<file path="src/rtl/play_seq_ctrl.sv">
// Playback sequencer: stop/play/pause state, note-step divider and
// one-cycle strobes for the track and note counters. Every output is
// registered; the combinational block computes next state and next strobes.
module play_seq_ctrl #(
   parameter int TICK_DIV   = 12500000,
   parameter int NUM_TRACKS = 4
) (
   input  logic                          clk,
   input  logic                          rst,
   input  logic                          btn_play,
   input  logic                          btn_stop,
   input  logic                          btn_next,
   input  logic                          btn_prev,
   input  logic                          loop_all,
   input  logic                          note_last,
   input  logic [$clog2(NUM_TRACKS)-1:0] trk_idx,
   output logic                          trk_ena,
   output logic                          trk_inc,
   output logic                          trk_dec,
   output logic                          note_ena,
   output logic                          note_rst,
   output logic                          playing,
   output logic                          paused
);

   localparam int DW = $clog2(TICK_DIV);
   localparam int W  = $clog2(NUM_TRACKS);

   typedef enum logic [1:0] {S_IDLE, S_PLAY, S_PAUSE} state_t;

   state_t          r_state, w_nxt_state;
   logic [DW-1:0]   r_div, w_nxt_div;
   logic            w_tick, w_last_trk;
   logic            w_inc, w_dec, w_note_ena, w_note_rst;
   logic            r_trk_ena, r_trk_inc, r_trk_dec;
   logic            r_note_ena, r_note_rst, r_playing, r_paused;

   assign w_tick     = (r_state == S_PLAY) && (r_div == DW'(TICK_DIV - 1));
   assign w_last_trk = (trk_idx == W'(NUM_TRACKS - 1));

   // Next state, divider and strobes; only the highest-priority event
   // (stop > next > prev > play > tick) is acted on, the rest are dropped.
   always_comb begin
      w_nxt_state = r_state;
      w_nxt_div   = r_div;
      w_inc       = 1'b0;
      w_dec       = 1'b0;
      w_note_ena  = 1'b0;
      w_note_rst  = 1'b0;
      if (btn_stop) begin
         w_nxt_state = S_IDLE;
         w_nxt_div   = '0;
         w_note_rst  = 1'b1;
      end else if (btn_next) begin
         w_inc      = 1'b1;
         w_note_rst = 1'b1;
         w_nxt_div  = '0;
      end else if (btn_prev) begin
         w_dec      = 1'b1;
         w_note_rst = 1'b1;
         w_nxt_div  = '0;
      end else if (btn_play) begin
         // Play/pause toggles keep the divider so resume finishes the
         // partial step; a fresh start from IDLE begins a full step.
         case (r_state)
            S_IDLE:  begin w_nxt_state = S_PLAY; w_nxt_div = '0; end
            S_PLAY:  w_nxt_state = S_PAUSE;
            default: w_nxt_state = S_PLAY;
         endcase
      end else if (w_tick) begin
         w_nxt_div = '0;
         if (!note_last) begin
            w_note_ena = 1'b1;
         end else if (!w_last_trk || loop_all) begin
            w_note_rst = 1'b1;
            w_inc      = 1'b1;
         end else begin
            // End of the final track without looping: stop playback.
            w_note_rst  = 1'b1;
            w_nxt_state = S_IDLE;
         end
      end else if (r_state == S_PLAY) begin
         w_nxt_div = r_div + DW'(1);
      end
   end

   // State and divider registers.
   always_ff @(posedge clk or posedge rst) begin
      if (rst) begin
         r_state <= S_IDLE;
         r_div   <= '0;
      end else begin
         r_state <= w_nxt_state;
         r_div   <= w_nxt_div;
      end
   end

   // Registered outputs: strobes appear one edge after their cause.
   always_ff @(posedge clk or posedge rst) begin
      if (rst) begin
         r_trk_ena  <= 1'b0;
         r_trk_inc  <= 1'b0;
         r_trk_dec  <= 1'b0;
         r_note_ena <= 1'b0;
         r_note_rst <= 1'b0;
         r_playing  <= 1'b0;
         r_paused   <= 1'b0;
      end else begin
         r_trk_ena  <= w_inc | w_dec;
         r_trk_inc  <= w_inc;
         r_trk_dec  <= w_dec;
         r_note_ena <= w_note_ena;
         r_note_rst <= w_note_rst;
         r_playing  <= (w_nxt_state == S_PLAY);
         r_paused   <= (w_nxt_state == S_PAUSE);
      end
   end

   assign trk_ena  = r_trk_ena;
   assign trk_inc  = r_trk_inc;
   assign trk_dec  = r_trk_dec;
   assign note_ena = r_note_ena;
   assign note_rst = r_note_rst;
   assign playing  = r_playing;
   assign paused   = r_paused;

endmodule

</file>
<file path="config.mk">
export PLATFORM = ihp-sg13g2
export DESIGN_NAME = play_seq_ctrl
export DESIGN_NICKNAME = d
export VERILOG_FILES = /design/src/rtl/play_seq_ctrl.sv
export SDC_FILE = /design/constraint.sdc
export NUM_CORES = 1
export LEC_CHECK = 0
export BUFFER_PORTS_ARGS = -buffer_cell sg13g2_buf_2
export CAP_MARGIN = 20
export CORE_MARGIN = 25
export CORE_UTILIZATION = 57
export CTS_CLUSTER_DIAMETER = 40
export DETAILED_ROUTE_END_ITERATION = 6
export MAX_ROUTING_LAYER = Metal4
export PLACE_DENSITY = 0.88
export SLEW_MARGIN = 20
export SYNTH_ARGS = -nofsm -noshare
export SYNTH_HDL_FRONTEND = slang
export SYNTH_SLANG_ARGS = --single-unit
</file>
<file path="constraint.sdc">
create_clock -name clk -period 1.65 [get_ports clk]
set_input_delay 0.165 -clock clk [delete_from_list [all_inputs] [get_ports clk]]
set_output_delay 0.165 -clock clk [all_outputs]
set_load 0.1 [all_outputs]
</file>
==> flow_summary_export.csv, run 1 <==
group,metric,value,unit
sta,timing.slew.headroom,89.51,%
placement,io_buffers,16,
worst_setup_path,timing.rr.start,"r_div[0]$_DFFE_PP0P_",
sta,tns,0,ns
worst_setup_path,startpoint_type,"register",
logic_synthesis,yosysSeqAreaShare,46.60,%
logic_synthesis,synth.area.top_cells,"dfrbpq_1, nand3_1, nand4_1, nor2_1, o21ai_1",
floorplanning,core,5842,sq um
min_path,worstHoldPathType,"in2reg",
layout,diodes,0,
worst_setup_path,crit_top_cell,"nand3_1",
logic_synthesis,yosysTopAreaCellShare,46.60,%
sta,period_share,86.95,%
worst_setup_path,crit_fanout,8,
logic_synthesis,yosysWarnings,1,
logic_synthesis,synth_cell_types,26,
pwr,power.density,412.7,nW/um^2
routing,finalWirelength,6.001,mm
layout,nNetsFinal,276,
pwr,pwr-share-seq,69.1,%
worst_setup_path,rrSetupSlack,0.22,ns
floorplanning,die_y,128.0,microns
floorplanning,die_w,128.0,microns
sta,drv_fanout,0,
sta,fin_hold_ws,0.08251,ns
clock_tree,numCtsBuffers,9,
worst_setup_path,critPathArrivalTime,1.53,ns
pwr,swShare,16.35,%
grt,antenna_found_initial,0,
floorplanning,rows,20,
sta,final_hold_viol_count,0,
clock_tree,clock_sinks,33,
clock_tree,hold_buffers,0,
sta,grt_setup_unrepaired,"no",
logic_synthesis,synth_top_area_cell,"dfrbpq_1",
layout,seqCellArea,1617,sq um
pwr,peakVddDrop,0.003913,V
routing,drt-vias-per-instance,6.550,
logic_synthesis,ys_ff_latch,33,
clock_tree,cts_tree,"built",
clock_tree,worstSkewPairLatency,0.22,ns
logic_synthesis,syn-num-nets,237,
flow_run,cap_violations,0,
pwr,power_frac_comb,5.3,%
routing,wl_metal2,3.243,mm
routing,vias,1775,
placement,dpl.hpwl,4.509,mm
grt,grt_pass1_wl,10.02,mm
floorplanning,die_area,16390,sq um
worst_setup_path,worstPathRequired,1.75,ns
clock_tree,htreeDepth,3,
floorplanning,n_tap_cell,0,
layout,layout_common_cells,"dfrbpq_1, nand3_1, inv_1",
clock_tree,cts-resized-gates,0,
run_status,status,"complete, no violations",
sta,clock_skew,0.002735,ns
layout,fillers,291,
grt,grt_pass1_vias,1717,
worst_setup_path,cp_top_family,"simple AND/OR/NAND/NOR gates",
worst_setup_path,endpoint,"r_div[18]$_DFFE_PP0P_",
layout,post-route-util,66.02,%
sta,layout_min_cycle_time,1.435,ns
worst_setup_path,slowest_delay,0.25,ns
routing,drt-pass1-iter-count,4,
sta,tightest_slew,0.2630,ns
layout,final_common_cell,"dfrbpq_1",
worst_setup_path,crit_chain,"nand3_1 > nor4_2 > nand3_1 > buf_2 > buf_1 > nand4_1 > a22oi_1",
worst_setup_path,crit_cells,7,
worst_setup_path,r2r_cells,7,
layout,drive_gt1_share,11.07,%
clock_tree,root_buffer,"buf_4",
worst_setup_path,worst-path-buf-inv,2,
logic_synthesis,synthCells,227,
floorplanning,initial_utilization,59.38,%
worst_setup_path,cpMaxStageDelayCell,"dfrbpq_1",
worst_setup_path,path_class,"reg2reg",
routing,drt_iter0_markers,108,
pwr,p_sw,260.4,uW
routing,ant_nets,0,
routing,wl_metal4,388,microns
grt,grt_max_degree,9,
placement,routabilityCongestion,0.5973,
grt,track_usage,7.558,%
worst_setup_path,crit_path_start,"r_div[0]$_DFFE_PP0P_",
clock_tree,path_clk_slew,0.04,ns
floorplanning,io_pins,17,
routing,routed-wl-metal3,2.369,mm
clock_tree,postCtsSetupBuffers,0,
clock_tree,ctsLongestPathBuffers,2,
sta,drv_slew,0,
routing,post_drt_wl_per_cell,22.14,microns
grt,overflow,0,
pwr,power_frac_clock,25.5,%
worst_setup_path,worst_setup_path_end_kind,"register",
logic_synthesis,synth_area,3469,sq um
sta,fmax,697.0,MHz
pwr,p_leak,140.4,nW
sta,setup_viol_count_final,0,
layout,multi_input_area,1673,sq um
worst_setup_path,rr_endpoint,"r_div[18]$_DFFE_PP0P_",
layout,area_growth,11.19,%
logic_synthesis,synth.avg_cell_area,15.28,sq um
routing,drc,0,
pwr,p_int,1.332,mW
## worst reg2reg max path, delay by kind of cell, from the launching register on
kind / cells / stage delay, ns
AO/OA/AOI/OAI: 1 / 0.07
buffers and inverters: 2 / 0.31
flip-flops: 1 / 0.25
AND/OR/NAND/NOR: 4 / 0.68
## worst min-delay path by stage
| stage | start | endpoint | slack (ns) | cells after the start |
|---|---|---|---|---|
| floorplan | btn_stop | trk_inc$_DFF_PP0_ | 0.21 | 1 |
| global placement | r_div[2]$_DFFE_PP0P_ | r_div[2]$_DFFE_PP0P_ | 0.30 | 1 |
| detailed placement | note_last | note_ena$_DFF_PP0_ | 0.31 | 2 |
| CTS | note_last | note_ena$_DFF_PP0_ | 0.08 | 2 |
| global route | note_last | note_ena$_DFF_PP0_ | 0.06 | 2 |
| finish | note_last | note_ena$_DFF_PP0_ | 0.08 | 2 |
## synth_stat cells
| cell | number |
|---|---|
| a21o_1 | 7 |
| a21oi_1 | 11 |
| a21oi_2 | 1 |
| a22oi_1 | 8 |
| and2_1 | 7 |
| and3_1 | 8 |
| and4_1 | 8 |
| buf_1 | 6 |
| buf_2 | 1 |
| buf_4 | 2 |
| dfrbpq_1 | 33 |
| inv_1 | 18 |
| nand2_1 | 15 |
| nand2b_1 | 3 |
| nand3_1 | 26 |
| nand3b_1 | 7 |
| nand4_1 | 14 |
| nor2_1 | 20 |
| nor2b_1 | 3 |
| nor3_1 | 5 |
| nor4_1 | 1 |
| nor4_2 | 2 |
| o21ai_1 | 15 |
| or3_1 | 4 |
| or4_1 | 1 |
| xor2_1 | 1 |
## area by class of cell
cell class / count / share of cell area (%)
sequential: 33 / 41.91
multi-input combinational: 167 / 43.37
clock buffer: 9 / 3.387
timing repair buffer: 37 / 7.808
inverter: 18 / 2.540
clock inverter: 7 / 0.9878
## cells by family (layout without fill, tap and decap cells)
kind of cell              after synthesis  count (layout)  share of synthesized area (%)
buffers and inverters                  27              71                          5.178
AOI/OAI and AO/OA                      42              42                          12.28
and+or+nand+nor                       124             124                          35.52
DFF                                    33              33                          46.60
xor gates and xnor gates                1               1                         0.4184
## per-stage QoR
stage / area [sq um] / power [mW] / std cells / setup WS [ns]
2_1_floorplan: 3469 / 1.167 / 227 / 0.2740
3_3_place_gp: 3689 / 1.196 / 255 / 0.3181
3_5_place_dp: 3689 / 1.198 / 255 / 0.2154
4_1_cts: 3857 / 1.604 / 271 / 0.2035
5_1_grt: 3857 / 1.646 / 271 / 0.07537
6_report: 3857 / 1.592 / 271 / 0.2153
## power by group through the flow
stage               sequential [mW]  clock, mW  combinational, mW
floorplan                      1.13          0             0.0338
global placement               1.11          0             0.0828
detailed placement             1.11          0             0.0852
CTS                            1.10      0.418             0.0854
global route                   1.10      0.452             0.0932
finish                         1.10      0.407             0.0846
## layer usage
metal | vias up | GRT usage, % | part of all wire [%]
Metal5 | - | - | 0
Metal4 | 0 | 0.02896 | 6.5
Metal3 | 71 | 7.622 | 39
Metal2 | 774 | 15.00 | 54
Metal1 | 930 | - | -
## state kept, by name, summed over array words and instances (netlist names)
signal    cells
r_div        24
r_state       2
note_ena      1
note_rst      1
paused        1
playing       1
trk_dec       1
trk_ena       1
trk_inc       1
No activity file was read; power rests on OpenSTA's default activity.
==> inputs of run 2 (changes only) <==
--- a/config.mk
+++ b/config.mk
@@ -7,12 +7,14 @@
 export LEC_CHECK = 0
 export BUFFER_PORTS_ARGS = -buffer_cell sg13g2_buf_2
 export CAP_MARGIN = 20
+export CELL_PAD_IN_SITES_DETAIL_PLACEMENT = 0
+export CELL_PAD_IN_SITES_GLOBAL_PLACEMENT = 1
 export CORE_MARGIN = 25
-export CORE_UTILIZATION = 57
+export CORE_UTILIZATION = 47
 export CTS_CLUSTER_DIAMETER = 40
 export DETAILED_ROUTE_END_ITERATION = 6
 export MAX_ROUTING_LAYER = Metal4
-export PLACE_DENSITY = 0.88
+export PLACE_DENSITY = 0.9
 export SLEW_MARGIN = 20
 export SYNTH_ARGS = -nofsm -noshare
 export SYNTH_HDL_FRONTEND = slang
==> run 2 against run 1 <==
Against the previous run:
- first-iteration DRC count decreased by 14%
- sequential cell count is the same
- routed wire length rose by 2.6%
- maximum frequency up 2.0%
- design area hardly changed
- highest routed layer unchanged
- critical endpoint unchanged
- worst setup slack improved by 0.029 ns
- total power is 0.14% higher
- global-route usage shrank 0.53 points
==> flow_summary_export.csv, run 2 (synthesis gave the netlist of run 1 again) <==
group,metric,value,unit
grt,antenna_found_initial,0,
run_status,status,"complete, no violations",
clock_tree,root_buffer,"buf_4",
sta,drv_slew,0,
placement,dp_slack,0.2753,ns
sta,clock_skew,0.005159,ns
layout,top_register,"r_div",
floorplanning,die_y,135.9,microns
sta,layout_min_cycle_time,1.406,ns
sta,tns,0,ns
layout,nNetsFinal,276,
floorplanning,n_tap_cell,0,
floorplanning,initial_utilization,48.83,%
routing,wl_metal2,3.323,mm
placement,dpl.hpwl,4.649,mm
floorplanning,io_pins,17,
pwr,p_leak,215.3,nW
layout,final_common_cell,"dfrbpq_1",
sta,period_share,85.21,%
placement,routabilityCongestion,0.5605,
sta,final_hold_viol_count,0,
routing,routed-wl-metal3,2.757,mm
routing,post_drt_wl_per_cell,22.72,microns
sta,fin_ws,0.2440,ns
grt,grt_max_degree,9,
routing,drt-pass1-iter-count,4,
worst_setup_path,worstPathRequired,1.75,ns
sta,drv_fanout,0,
layout,multi_input_area,1673,sq um
layout,drive_gt1_share,11.44,%
layout,layout_common_cells,"dfrbpq_1, nand3_1, inv_1",
routing,vias,1744,
grt,grt_pass1_wl,10.40,mm
worst_setup_path,startpoint_type,"register",
layout,seqCellArea,1617,sq um
layout,top_regs,"r_div (24), r_state (2)",
clock_tree,cts-resized-gates,0,
placement,io_buffers,16,
clock_tree,numCtsBuffers,9,
grt,overflow,0,
grt,track_usage,7.024,%
clock_tree,clock_sinks,33,
floorplanning,die_w,135.9,microns
clock_tree,postCtsSetupBuffers,0,
clock_tree,htreeDepth,3,
sta,tightest_slew,0.2368,ns
routing,wl_metal4,77,microns
clock_tree,hold_buffers,0,
routing,drt_iter0_markers,93,
sta,fmax,711.2,MHz
routing,drt-vias-per-instance,6.435,
layout,fillers,415,
worst_setup_path,path_class,"reg2reg",
floorplanning,rows,22,
routing,finalWirelength,6.158,mm
floorplanning,core,7105,sq um
layout,diodes,0,
worst_setup_path,rrSetupSlack,0.24,ns
placement,place_inst,255,
flow_run,cap_violations,0,
sta,fin_hold_ws,0.08295,ns
sta,setup_viol_count_final,0,
routing,highest-signal-layer,"Metal4",
sta,timing.slew.headroom,90.56,%
routing,ant_nets,0,
sta,grt_setup_unrepaired,"no",
worst_setup_path,crit_fanout,8,
layout,fin_cells,271,
clock_tree,ctsLongestPathBuffers,2,
layout,largest_register_ffs,24,
worst_setup_path,worst_setup_path_end_kind,"register",
floorplanning,die_area,18470,sq um
clock_tree,cts_tree,"built",
layout,area_growth,11.24,%
min_path,worstHoldPathType,"in2reg",
worst_setup_path,critPathArrivalTime,1.51,ns
pwr,power.density,413.1,nW/um^2
routing,drc,0,
pwr,peakVddDrop,0.003800,V
clock_tree,path_clk_slew,0.04,ns
grt,grt_pass1_vias,1823,
clock_tree,worstSkewPairLatency,0.22,ns
-- run 2: changes by cell type in the layout (fill, tap and decap cells not counted) --
cell | before | now
buf_1 | 19 | 18
buf_2 | 18 | 19
-- run 2: per-stage QoR --
step	utilization, %	area (sq um)	power, mW
detailed placement	51.94	3690	1.198
finish	54.32	3859	1.594
global route	54.32	3859	1.650
floorplan	-	3469	1.167
CTS	54.32	3859	1.601
global placement	51.94	3690	1.197
-- run 2: power breakdown --
group / switching [mW] / internal (mW)
combinational: 0.0604 / 0.0243
sequential: 0.00617 / 1.09
clock: 0.196 / 0.212
total: 0.263 / 1.33
-- run 2: final cells by class --
class                   count  area share, %
clock buffers               9          3.385
clock inverters             7         0.9873
inverters                  18          2.539
multi-input cells         167          43.35
flip-flops and latches     33          41.89
repair buffers             37          7.851
-- run 2: worst paths after layout --
kind | start | end | depth (start not counted)
worst max-delay path | r_state[0]$_DFF_PP0_ | r_div[18]$_DFFE_PP0P_ | 7
worst min-delay path | note_last | note_ena$_DFF_PP0_ | 2
worst max register to register | r_state[0]$_DFF_PP0_ | r_div[18]$_DFFE_PP0P_ | 7
worst min register to register | r_div[2]$_DFFE_PP0P_ | r_div[2]$_DFFE_PP0P_ | 1
max in group asynchronous | rst | r_div[21]$_DFFE_PP0P_ | 4
min in group asynchronous | rst | r_div[6]$_DFFE_PP0P_ | 2
-- run 2: critical path: stages, from the launching register on --
cell	delay, ns
dfrbpq_1	0.23
nor2b_1	0.26
and4_1	0.22
nand3_1	0.11
buf_1	0.16
buf_1	0.17
nand4_1	0.08
a22oi_1	0.07
-- run 2: per-layer routing --
metal	GRT usage [%]	vias up
Metal5	-	-
Metal4	0	0
Metal3	7.965	16
Metal2	12.82	803
Metal1	-	925
